**config.mk**
```make
export PLATFORM = asap7
export DESIGN_NAME = beacon_counter
export DESIGN_NICKNAME = d
export VERILOG_FILES = /design/src/rtl/beacon_counter.sv
export SDC_FILE = /design/constraint.sdc
export NUM_CORES = 1
export LEC_CHECK = 0
export ABC_CLOCK_PERIOD_IN_PS = 420
export BUFFER_PORTS_ARGS = -buffer_cell BUFx2_ASAP7_75t_R
export CORE_UTILIZATION = 35
export CORNER = BC
export CTS_CLUSTER_DIAMETER = 30
export DETAILED_ROUTE_END_ITERATION = 6
export PLACE_DENSITY = 0.59
export SLEW_MARGIN = 20
export SYNTH_ARGS = -nofsm -noshare
export SYNTH_HDL_FRONTEND = slang
export SYNTH_SLANG_ARGS = --single-unit
```
**constraint.sdc**
```tcl
# times in ps, capacitances in fF
create_clock -name clk -period 420 [get_ports clk]
set_input_delay 126 -clock clk [delete_from_list [all_inputs] [get_ports clk]]
set_output_delay 126 -clock clk [all_outputs]
set_load 2 [all_outputs]
```
**src/rtl/beacon_counter.sv**
```systemverilog
// Multi-channel beacon generator: per-channel periodic counters feeding a round-robin UART byte register.
// Optional sticky overrun flags are built only when BEACON_COUNTER_OVERRUN_EN is defined.
module beacon_counter #(
    parameter int          N_CH           = 4,
    parameter int          CNT_W          = 32,
    parameter logic [31:0] DEFAULT_PERIOD = 32'h3b9aca00,
    parameter logic [7:0]  DEFAULT_CHAR   = 8'h50,
    localparam int         CH_W           = (N_CH > 1) ? $clog2(N_CH) : 1
) (
    input  logic             clk,
    input  logic             r_reset,
    input  logic             i_enable,
    input  logic             i_cfg_we,
    input  logic [CH_W-1:0]  i_cfg_ch,
    input  logic [CNT_W-1:0] i_cfg_period,
    input  logic [7:0]       i_cfg_char,
    input  logic             i_uart_ready,
    output logic             o_uart_valid,
    output logic [7:0]       o_uart_data,
    output logic [CH_W-1:0]  o_uart_ch,
    output logic [N_CH-1:0]  o_tick,
    output logic [N_CH-1:0]  o_overrun,
    input  logic [N_CH-1:0]  i_ovr_clr
);

    logic [CNT_W-1:0] cnt    [N_CH];
    logic [CNT_W-1:0] period [N_CH];
    logic [7:0]       chr    [N_CH];

    logic [N_CH-1:0] pending;
    logic [N_CH-1:0] cfg_hit;
    logic [N_CH-1:0] wrap;
    logic [N_CH-1:0] grant;
    logic [CH_W-1:0] rr_ptr;
    logic [CH_W-1:0] sel;
    logic [CH_W-1:0] rr_next;
    logic            sel_vld;
    logic            load;
    int              idx;

    // A config write to a channel suppresses that channel's wrap in the same cycle.
    always_comb begin
        cfg_hit = '0;
        wrap    = '0;
        for (int i = 0; i < N_CH; i++) begin
            cfg_hit[i] = i_cfg_we && (int'(i_cfg_ch) == i);
            wrap[i]    = i_enable && (period[i] != '0) && (cnt[i] == period[i] - CNT_W'(1))
                         && !cfg_hit[i];
        end
    end

    // Round-robin search starting at rr_ptr, wrapping modulo N_CH.
    always_comb begin
        sel     = '0;
        sel_vld = 1'b0;
        idx     = 0;
        for (int k = 0; k < N_CH; k++) begin
            idx = int'(rr_ptr) + k;
            if (idx >= N_CH) begin
                idx = idx - N_CH;
            end
            if (!sel_vld && pending[CH_W'(idx)]) begin
                sel_vld = 1'b1;
                sel     = CH_W'(idx);
            end
        end
    end

    assign load    = (!o_uart_valid || i_uart_ready) && sel_vld;
    assign rr_next = (int'(sel) == N_CH - 1) ? '0 : sel + CH_W'(1);

    always_comb begin
        grant = '0;
        for (int i = 0; i < N_CH; i++) begin
            grant[i] = load && (int'(sel) == i);
        end
    end

    always_ff @(posedge clk) begin
        if (r_reset) begin
            rr_ptr       <= '0;
            o_uart_valid <= 1'b0;
            o_uart_data  <= 8'h00;
            o_uart_ch    <= '0;
            o_tick       <= '0;
            pending      <= '0;
            for (int i = 0; i < N_CH; i++) begin
                cnt[i]    <= '0;
                period[i] <= CNT_W'(DEFAULT_PERIOD);
                chr[i]    <= DEFAULT_CHAR;
            end
        end else begin
            o_tick  <= wrap;
            // A wrap on the granted channel keeps its pending bit set.
            pending <= (pending & ~grant & ~cfg_hit) | wrap;
            for (int i = 0; i < N_CH; i++) begin
                if (cfg_hit[i]) begin
                    cnt[i]    <= '0;
                    period[i] <= i_cfg_period;
                    chr[i]    <= i_cfg_char;
                end else if (i_enable) begin
                    cnt[i] <= ((period[i] == '0) || wrap[i]) ? '0 : cnt[i] + CNT_W'(1);
                end
            end
            if (load) begin
                o_uart_valid <= 1'b1;
                o_uart_data  <= chr[sel];
                o_uart_ch    <= sel;
                rr_ptr       <= rr_next;
            end else if (i_uart_ready) begin
                o_uart_valid <= 1'b0;
            end
        end
    end

`ifdef BEACON_COUNTER_OVERRUN_EN
    logic [N_CH-1:0] ovr_q;
    logic [N_CH-1:0] ovr_set;

    assign ovr_set = wrap & pending & ~grant;

    always_ff @(posedge clk) begin
        if (r_reset) begin
            ovr_q <= '0;
        end else begin
            ovr_q <= (ovr_q & ~i_ovr_clr) | ovr_set;
        end
    end

    assign o_overrun = ovr_q;
`else
    logic unused_ovr_clr;

    assign unused_ovr_clr = ^i_ovr_clr;
    assign o_overrun      = '0;
`endif

endmodule

```
**asap7_excerpts/config.mk**
```make
# Some lines of asap7/config.mk
# A value set with ?= is a default, which the design's own settings replace.
export DONT_USE_CELLS          = *x1p*_ASAP7* *xp*_ASAP7*
export DONT_USE_CELLS          += SDF* ICG*
export IO_PLACER_H             ?= M4
export IO_PLACER_V             ?= M5
export MIN_ROUTING_LAYER       ?= M2
export MIN_CLK_ROUTING_LAYER   ?= M4
export MAX_ROUTING_LAYER       ?= M7
```
**asap7_excerpts/tech.lef**
```lef
# Some lines of asap7/lef/asap7_tech_1x_201209.lef
LAYER M1
  TYPE ROUTING ;
  DIRECTION VERTICAL ;
  PITCH 0.036 ;
  WIDTH 0.018 ;
END M1
LAYER M2
  TYPE ROUTING ;
  DIRECTION HORIZONTAL ;
  WIDTH 0.018 ;
  PITCH 0.045 0.036 ;
END M2
LAYER M3
  TYPE ROUTING ;
  DIRECTION VERTICAL ;
  PITCH 0.036 ;
  WIDTH 0.018 ;
END M3
LAYER M4
  TYPE ROUTING ;
  DIRECTION HORIZONTAL ;
  PITCH 0.048 ;
  WIDTH 0.024 ;
END M4
LAYER M5
  TYPE ROUTING ;
  DIRECTION VERTICAL ;
  PITCH 0.048 ;
  WIDTH 0.024 ;
END M5
LAYER M6
  TYPE ROUTING ;
  DIRECTION HORIZONTAL ;
  PITCH 0.064 ;
  WIDTH 0.032 ;
END M6
LAYER M7
  TYPE ROUTING ;
  DIRECTION VERTICAL ;
  PITCH 0.064 ;
  WIDTH 0.032 ;
  TYPE ROUTING ;
  DIRECTION VERTICAL ;
END M7
# Some lines of asap7/lef/asap7sc7p5t_28_R_1x_220121a.lef
SITE asap7sc7p5t
  CLASS CORE ;
  SIZE 0.054 BY 0.270 ;
END asap7sc7p5t
```
**asap7_excerpts/setRC.tcl**
```tcl
# Some lines of asap7/setRC.tcl
# kohm/um and fF/um, for estimates until the routed wires are extracted.
set_layer_rc -layer M2 -resistance 4.62311E-02 -capacitance 1.84542E-01
set_layer_rc -layer M3 -resistance 3.63251E-02 -capacitance 1.53955E-01
set_layer_rc -layer M4 -resistance 2.03083E-02 -capacitance 1.89434E-01
set_layer_rc -layer M5 -resistance 1.93005E-02 -capacitance 1.71593E-01
set_layer_rc -layer M6 -resistance 1.18619E-02 -capacitance 1.76146E-01
set_layer_rc -layer M7 -resistance 1.25311E-02 -capacitance 1.47030E-01
set_wire_rc -signal -resistance 3.23151E-02 -capacitance 1.73323E-01
set_wire_rc -clock -resistance 5.13971E-02 -capacitance 1.44549E-01
```
**asap7_excerpts/cells.lib**
```liberty
/* An excerpt, not the whole library; the values are those that the flow read. Cells: for some kinds
   of gate, the type with the most instances after synthesis. Some cells of the worst setup path
   after synthesis are included. Some of that path's arcs have their delay table, with only the
   index points near the path's slews and loads. Of an arc's conditions, only those that set its
   delay on the path are kept. All files have the units and conditions of the first. Other cells,
   attributes and tables are omitted. */
/* asap7/lib/NLDM/asap7sc7p5t_INVBUF_RVT_FF_nldm_220122.lib.gz */
library (asap7sc7p5t_INVBUF_RVT_FF_nldm_211120) {
  delay_model : table_lookup;
  capacitive_load_unit (1,ff);
  leakage_power_unit : "1pW";
  time_unit : "1ps";
  voltage_unit : "1V";
  nom_temperature : 0;
  nom_voltage : 0.77;
  operating_conditions (PVT_0P77V_0C) {
    process : 1;
    temperature : 0;
    voltage : 0.77;
  }
  lu_table_template (delay_template_7x7_x1) {
    variable_1 : input_net_transition;
    variable_2 : total_output_net_capacitance;
  }
  cell (BUFx3_ASAP7_75t_R) {
    area : 0.08748;
    pin (Y) {
      direction : output;
      function : "A";
      timing () {
        related_pin : "A";
        timing_sense : positive_unate;
        timing_type : combinational;
        cell_rise (delay_template_7x7_x1) {
          index_1 ("5, 10, 20");
          index_2 ("5.76, 11.52");
          values ( \
            "16.1685, 21.4832", \
            "17.6644, 22.9715", \
            "20.3944, 25.6585" \
          );
        }
      }
    }
    pin (A) {
      direction : input;
      capacitance : 0.693513;
    }
  }
}
/* asap7/lib/NLDM/asap7sc7p5t_OA_RVT_FF_nldm_211120.lib.gz */
library (asap7sc7p5t_OA_RVT_FF_nldm_211120) {
  lu_table_template (delay_template_7x7_x1) {
    variable_1 : input_net_transition;
    variable_2 : total_output_net_capacitance;
  }
  cell (OA31x2_ASAP7_75t_R) {
    area : 0.2187;
    pin (Y) {
      direction : output;
      function : "(A1 * B1) + (A2 * B1) + (A3 * B1)";
      timing () {
        related_pin : "B1";
        timing_sense : positive_unate;
        timing_type : combinational;
        when : "(A1 * !A2 * !A3)";
        cell_fall (delay_template_7x7_x1) {
          index_1 ("20, 40");
          index_2 ("1.44, 2.88, 5.76, 11.52");
          values ( \
            "23.961, 26.9331, 31.5965, 39.3382", \
            "30.2232, 33.2816, 38.0331, 45.8319" \
          );
        }
      }
    }
    pin (A1) {
      direction : input;
      capacitance : 0.976859;
    }
    pin (A2) {
      direction : input;
      capacitance : 0.981166;
    }
    pin (A3) {
      direction : input;
      capacitance : 1.15869;
    }
    pin (B1) {
      direction : input;
      capacitance : 0.556164;
    }
  }
}
/* asap7/lib/NLDM/asap7sc7p5t_SIMPLE_RVT_FF_nldm_211120.lib.gz */
library (asap7sc7p5t_SIMPLE_RVT_FF_nldm_250407) {
  lu_table_template (delay_template_7x7) {
    variable_1 : input_net_transition;
    variable_2 : total_output_net_capacitance;
  }
  cell (AND2x2_ASAP7_75t_R) {
    area : 0.08748;
    pin (Y) {
      direction : output;
      function : "(A * B)";
      timing () {
        related_pin : "B";
        timing_sense : positive_unate;
        timing_type : combinational;
        cell_rise (delay_template_7x7) {
          index_1 ("5, 10");
          index_2 ("1.44, 2.88");
          values ( \
            "14.5526, 17.064", \
            "16.0074, 18.5079" \
          );
        }
      }
    }
    pin (A) {
      direction : input;
      capacitance : 0.565527;
    }
    pin (B) {
      direction : input;
      capacitance : 0.577011;
    }
  }
  cell (NAND2x1_ASAP7_75t_R) {
    area : 0.08748;
    cell_leakage_power : 73.0228;
    leakage_power () {
      value : 73.0228;
    }
    pin (Y) {
      direction : output;
      function : "(!A) + (!B)";
    }
    pin (A) {
      direction : input;
      capacitance : 1.07898;
    }
    pin (B) {
      direction : input;
      capacitance : 1.08055;
    }
  }
  cell (NOR2x2_ASAP7_75t_R) {
    area : 0.1458;
    pin (Y) {
      direction : output;
      function : "(!A * !B)";
      timing () {
        related_pin : "A";
        timing_sense : negative_unate;
        timing_type : combinational;
        cell_fall (delay_template_7x7) {
          index_1 ("10, 20");
          index_2 ("5.76, 11.52");
          values ( \
            "13.7471, 20.5541", \
            "16.8879, 23.7455" \
          );
        }
      }
    }
    pin (A) {
      direction : input;
      capacitance : 2.10831;
    }
    pin (B) {
      direction : input;
      capacitance : 2.22658;
    }
  }
  cell (OR5x1_ASAP7_75t_R) {
    area : 0.11664;
    pin (Y) {
      direction : output;
      function : "(A) + (B) + (C) + (D) + (E)";
      timing () {
        related_pin : "C";
        timing_sense : positive_unate;
        timing_type : combinational;
        cell_fall (delay_template_7x7) {
          index_1 ("10, 20, 40");
          index_2 ("1.44, 2.88, 5.76, 11.52");
          values ( \
            "33.8577, 39.0094, 47.5047, 62.2355", \
            "35.6496, 40.7989, 49.2955, 64.0319", \
            "38.9704, 44.1566, 52.6885, 67.4474" \
          );
        }
      }
    }
    pin (A) {
      direction : input;
      capacitance : 0.56734;
    }
    pin (B) {
      direction : input;
      capacitance : 0.522478;
    }
    pin (C) {
      direction : input;
      capacitance : 0.520474;
    }
    pin (D) {
      direction : input;
      capacitance : 0.52088;
    }
    pin (E) {
      direction : input;
      capacitance : 0.561649;
    }
  }
  cell (XNOR2x2_ASAP7_75t_R) {
    area : 0.16038;
    cell_leakage_power : 154.365;
    leakage_power () {
      value : 154.365;
    }
    pin (Y) {
      direction : output;
      function : "(A * B) + (!A * !B)";
    }
    pin (A) {
      direction : input;
      capacitance : 1.08224;
    }
    pin (B) {
      direction : input;
      capacitance : 1.01434;
    }
  }
}
/* asap7/lib/NLDM/asap7sc7p5t_SEQ_RVT_FF_nldm_220123.lib */
library (asap7sc7p5t_SEQ_RVT_FF_nldm_220123) {
  cell (DFFHQNx1_ASAP7_75t_R) {
    area : 0.2916;
    leakage_power () {
      value : 150.698;
    }
    pin (QN) {
      direction : output;
      function : "IQN";
    }
    pin (CLK) {
      direction : input;
      capacitance : 0.52201;
    }
    pin (D) {
      direction : input;
      capacitance : 0.62135;
    }
    ff (IQN,IQNN) {
      clocked_on : "CLK";
      next_state : "!D";
    }
  }
}
```
---- Word level (Yosys, flattened, before mapping) ----
Memory sizes are Yosys's and may differ from the RTL's. A register that Yosys moved wholly into a read port is not among the register bits.
Index checks and enable logic that the tools add are counted.
word-level totals
  register bits after elaboration ......... 13
  RAM bits ................................ 288
  output and inout port bits .............. 19
  memories ................................ 3
memories
  memory  words  width  rd ports  clocked after memory_dff  write ports  line  RTL
  cnt     4      32     4         0                         4            26    logic [CNT_W-1:0] cnt [N_CH];
  period  4      32     4         0                         4            27    logic [CNT_W-1:0] period [N_CH];
  chr     4      8      1         1                         4            28    logic [7:0] chr [N_CH];
cells by class
  add/subtract/negate cells ............... 16
  $lt $le $gt $ge ......................... 8
  eq/ne operators ......................... 10
  mux-type cells .......................... 74
  bitwise logic cells ..................... 21
  reduce and logical (&&, ||, !) cells .... 48
operator list
  cell                                                                   count
  32-bit two-way mux                                                     16
  32-bit by 1-bit adder with 32-bit output, second input constant        4
  32-bit equality test                                                   4
  32-bit zero test                                                       4
  32-bit nonzero test                                                    4
  32-bit by 1-bit subtractor with 32-bit output, second input constant   4
  1-bit two-way mux                                                      41
  8-bit two-way mux                                                      4
  1-bit logical AND                                                      24
  2-bit two-way mux                                                      9
  2-bit by 4-bit < comparator with 1-bit output, second input constant   4
  1-bit bitwise OR                                                       16
  3-bit greater-or-equal comparator, second input constant               3
  4-bit AND                                                              2
  1-bit binary-select mux with 2-bit select                              4
  2-bit equality test, second input constant                             4
  1-bit zero test                                                        8
  4-bit NOT                                                              2
  2-bit by 1-bit subtractor with 2-bit output, second input constant     4
  2-bit by 2-bit adder with 3-bit output, second input constant          2
  1-bit logical OR                                                       5
  2-bit by 1-bit equality test with 1-bit output, second input constant  2
  2-bit zero test                                                        2
  4-bit bitwise OR                                                       1
  4 further kinds                                                        4

---- Logic depth before layout (Yosys ltp) ----
  depth in word-level cells ............... 21
  gate-level depth with buffers ........... 11
  mapped depth without buffers ............ 8

---- Least setup slack after synthesis ----
Ideal clock, no wire load.
  kind .................................... input to register
  from .................................... in i_enable
  to ...................................... mem cnt[0][26]
  arrival ................................. 378.0 ps
  setup slack ............................. 26.6 ps
  stages on the path ...................... 10
  path buffers ............................ 2
  path through ............................ BUFx3 -> NOR2x2 -> OA31x2 -> OR5x1 -> OR5x1 -> BUFx3 -> OR4x1 -> XOR2x2 -> AND2x2 -> AO32x1
RTL lines
  what             line  RTL
  start, declared  12    input logic i_enable,
  end, declared    26

---- Cells and area after synthesis, for the excerpt's cell types ----
instances and area
  library cell      count  area (um^2)
  DFFHQNx1          309    90.104
  XNOR2x2           193    30.953
  NAND2x1           172    15.047
  AND2x2            104    9.098
  OR5x1             31     3.616
  BUFx3             12     1.050
  OA31x2            4      0.875
  NOR2x2            2      0.292
  other types (38)  1345   135.419
  total             2172   286.453

---- Slew, load and delay along the worst setup path after synthesis ----
Ideal clock, no wire load.
launch
  kind .................................... input to register
  arrival at the input port ............... 126.0 ps
arc by arc
  library cell  arc      edges         slew at the input (ps)  load capacitance (fF)  arc delay (ps)
  BUFx3         A -> Y   rise -> rise  0.0                     6.44                   15.3
  NOR2x2        A -> Y   rise -> fall  15.9                    6.58                   16.6
  OA31x2        B1 -> Y  fall -> fall  22.0                    2.90                   27.6
  OR5x1         C -> Y   fall -> fall  13.5                    4.66                   44.9
  OR5x1         E -> Y   fall -> fall  31.2                    1.95                   40.1
  BUFx3         A -> Y   fall -> fall  18.2                    8.53                   22.9
  OR4x1         C -> Y   fall -> fall  17.3                    1.08                   28.6
  XOR2x2        B -> Y   fall -> rise  12.1                    1.09                   25.4
  AND2x2        B -> Y   rise -> rise  8.3                     0.49                   13.9
  AO32x1        B1 -> Y  rise -> rise  5.9                     0.62                   16.7
end of the path
  arrival ................................. 378.0 ps
  required time ........................... 404.6 ps
  setup slack ............................. 26.6 ps

==> metrics list <==
* Setup slack of the critical path after layout: roughly 59 ps
- Counting distinct cell types in the post-synthesis netlist gives 46.
- Power comes to 0.002460 W.
- STA classifies the critical path endpoint as a register.
- After detailed placement, the total cell area comes to a little under 300 um2.
- Worst Path Required: about 480 ps
- Internal power comes to between 0.0015 and 0.002 W.
* Share of synthesized area occupied by flip-flops and latches: between 30% and 40%
- For this run, the number of Yosys warnings is 1.
- After layout, the worst path uses a little under nine tenths of the clock period.
- Post-Place Setup Slack: around 17 ps
- Measured along the y axis, the die boundary spans 30.61 um.
- The critical path is of the register to register type.
- Headroom to the max-slew limit came out at around 65%.
- The final hold violation count came to 0.
- Largest stage delay on the critical path: ~54 ps
* Violation count after the first detailed-routing iteration: ~520
- Max-cap violations in this run came to 0.
* Number of levels in the clock H-tree: 1
- Vias per inst: ~8.2
* DRC violation count after routing: 0
- Counting I/O delays and the setup requirement, the final critical path takes about 360 ps.
- WP buf/inv: 1
* Switching Fraction: between 20% and 30%
- Setup violations remaining at the end of the flow were counted as 0.
- Clock-pin slew was measured on the worst setup and hold paths at 14 ps.
* Post-detailed-route count of antenna-violating nets: 0
* Area of combinational cells with multiple inputs: ~180 um2
- Accumulated negative setup slack: 0 ps
- The via count of the first global-routing pass came to between 15000 and 20000.
* Final #Nets: roughly 2200
* Number of detailed-route iterations in the first pass: 4
- The count of final max-slew check failures is 0.
- M4 WL post-DR: approximately 500 um
- After detailed routing, the average wire length per cell comes to around 2.8 um.
- Mean instance size in the synthesized netlist: between 0.1 and 0.15 um2
- Run status: finished clean
* Post-CTS setup-driven buffer insertion count: 0
- Class of the tightest hold or removal check: register to register
- Crit-path leading delay family: simple AND/OR/NAND/NOR gates
* Hold-fix buffer count after cts: 0
- Fraction of registers with async set or reset after synthesis: 0%
- Total congestion overflow after global routing: 0
- Main combinational cell family by area after synthesis: simple AND/OR/NAND/NOR gates
- For this run, the top clock speed supported by timing is between 2000 and 3000 MHz.
- Compared with the post-synthesis result, the final layout area differs by 4.464%.
* Wire length of the first global-routing pass: 10.02 mm
- Number of standard-cell rows in the floorplan: between 100 and 150
- Post-synthesis instance area: roughly 290 um2
- Floorplan die width: slightly above 30 um
* Top layer reached by signal wires: M5
- Summed over all cells, the static leakage comes to between 200 and 250 nW.
- Main flop type after synthesis: DFFHQNx1
- Clock sinks: 309
- VDD sags by at most 4430 uV.
- Sequential group share of total power: around half
- Summing the areas of all fa, ha and maj instances in the mapped netlist gives 0% of the synthesized area.
* Initial core utilization: between 30% and 40%
* Switching power summed over all nets: between 0.0006 and 0.0007 W
- STA classifies the critical path startpoint as a register.
- Of the total power, the clock network draws approximately 39%.
* Storage element area: 90.10 um2
* Cell breakdown of the critical path: AND4x2 > AND2x2 > AND5x1 > XNOR2x2 > OR5x1 > OR5x1 > OR5x2 > BUFx6f > AND4x2
* Final wirelength: around 6.7 mm
- Data on the critical path arrives at its endpoint at about 420 ps.
- All-Layer GR Usage: about 8.3%
* Number of clock buffers inserted by TritonCTS: 19
* Maximum buffer depth of the clock tree: 3
* Simple-gate area share of the yosys netlist: between 20 and 30%
- Combinational power share: between 10% and 20%
* Master of the slowest instance on the critical path: DFFHQNx1
* Transition time at the pin with the least slew margin: 110.7 ps
- Share of cells above drive strength 1: between 30% and 40%
- After legalization and detailed placement, the total HPWL measured slightly below 5 mm.
* Top Ports: 70
- TritonCTS clock tree: done
- Input and output buffers added on the ports amount to slightly above 60.
- Clock Skews: a little under 7 ps
* Routability cong.: between 0.5 and 0.6
* Cell area after layout: 299.2 um2
- Setup repair after global routing left no endpoint under its margin.
- Filler Cells Inserted: around 3900
- Clock root buffer: BUFx8
- The floorplan step defined a die boundary enclosing 936.9 um2.
* Total number of vias: 19973
* Largest net degree at the start of global routing: 49
* Total of flip-flops plus latches after synthesis: a little over 300
* Worst skew pair latency: 70 ps
- The detailed router put a total of roughly 2.7 mm of wire on M2.
* Count of instances resized after the clock tree is built: 0
* Core Area: 809.8 um2
- For this design the ratio of total power to cell area is 8220 mW/mm2.
- Of all nets on the critical path, the largest fanout is 31.
- The cell count after synthesis came out at approximately 2200.
- The number of antenna diodes in the final layout is 0.
- After Yosys synthesis, XOR and XNOR cells account for 17.03% of the synthesized area.
- Routed length on M3: approximately 3.3 mm
- Compound-cell area share of the yosys netlist: between 15 and 20%
[cells in the final DEF, fill, tap and decap left out, types with 67 or more instances in the layout]
master,Yosys,routed
OR3x1,92,91
AND2x2,104,104
NAND2x1,172,172
OA211x2,87,87
INVx1,160,159
DFFHQNx1,309,309
AND3x1,138,138
XNOR2x2,193,193
AND4x1,77,77
AO21x1,67,67
XOR2x2,110,110
[power groups by stage]
stage | clock, W | combinational (W) | sequential [W]
4_1_cts | 0.000964 | 0.000320 | 0.00119
5_1_grt | 0.000995 | 0.000333 | 0.00119
6_report | 0.000954 | 0.000320 | 0.00119
3_5_place_dp | 0 | 0.000319 | 0.00122
3_3_place_gp | 0 | 0.000316 | 0.00122
2_1_floorplan | 0 | 0.000292 | 0.00121
[per-layer routing]
layer / track usage, % / vias up
M5: 1.166 / 0
M4: 1.474 / 95
M1: - / 7659
M6: 0 / 0
M3: 17.39 / 931
M7: 0 / -
M2: 20.19 / 11288
[cell usage after synthesis, drive strengths merged (38+ instances only)]
master	number	area, um2
AND2	105	9.244
AND3	155	13.91
AND4	100	10.54
AND5	38	4.607
AO21	67	5.861
AO22	54	7.086
AO32	47	5.482
BUF	140	11.10
DFFHQN	309	90.10
INV	160	6.998
NAND2	172	15.05
NOR2	47	4.228
OA211	87	10.15
OAI21	38	4.432
OR2	38	3.324
OR3	100	8.865
OR4	62	6.342
XNOR2	194	31.13
XOR2	110	17.64
[flip-flops by register name, summed over array words and instances, names as in the netlist]
name / count
period: 128
o_tick: 4
o_uart_ch: 2
cnt: 128
rr_ptr: 2
o_uart_valid: 1
pending: 4
o_uart_data: 8
chr: 32
[path summary, 6_finish.rpt]
check	startpoint	end	slack [ps]	cells after the start
setup / recovery	period[1][1]	cnt[1][3]	59	9
hold / removal	chr[3][6]	chr[3][6]	35	1
setup reg to reg	period[1][1]	cnt[1][3]	59	9
hold reg to reg	chr[3][6]	chr[3][6]	35	1
[area by class of cell]
cell class,count,area share [%]
flip-flops and latches,309,30.11
clock buffers,27,2.573
repair buffers,94,2.548
clock inverters,5,0.2436
tie cells,4,0.05847
well taps,263,2.563
multi-input cells,1562,59.56
inverters,160,2.344
[cell families (layout without fill, tap and decap cells)]
kind of cell    after synthesis  after routing
compound gates              379            379
buf+inv                     300            286
xor+xnor                    304            304
flops                       309            309
simple gates                879            879
other cells                   1              4
[worst register-to-register path: stages (launching register included)]
cell	delay, ps
DFFHQNx1	54
AND4x2	49
AND2x2	41
AND5x1	34
XNOR2x2	27
OR5x1	25
OR5x1	30
OR5x2	39
BUFx6f	19
AND4x2	36
[stage by stage]
stage,utilization (%),hold slack (ps),instances
after detailed placement,35.91,35.45,2392
after floorplan,-,34.31,2175
after CTS,36.95,35.67,2424
final,36.95,35.45,2424
after global routing,36.95,37.15,2424
after global placement,35.91,35.00,2392
Note: power is estimated with default switching activity, not from simulation.
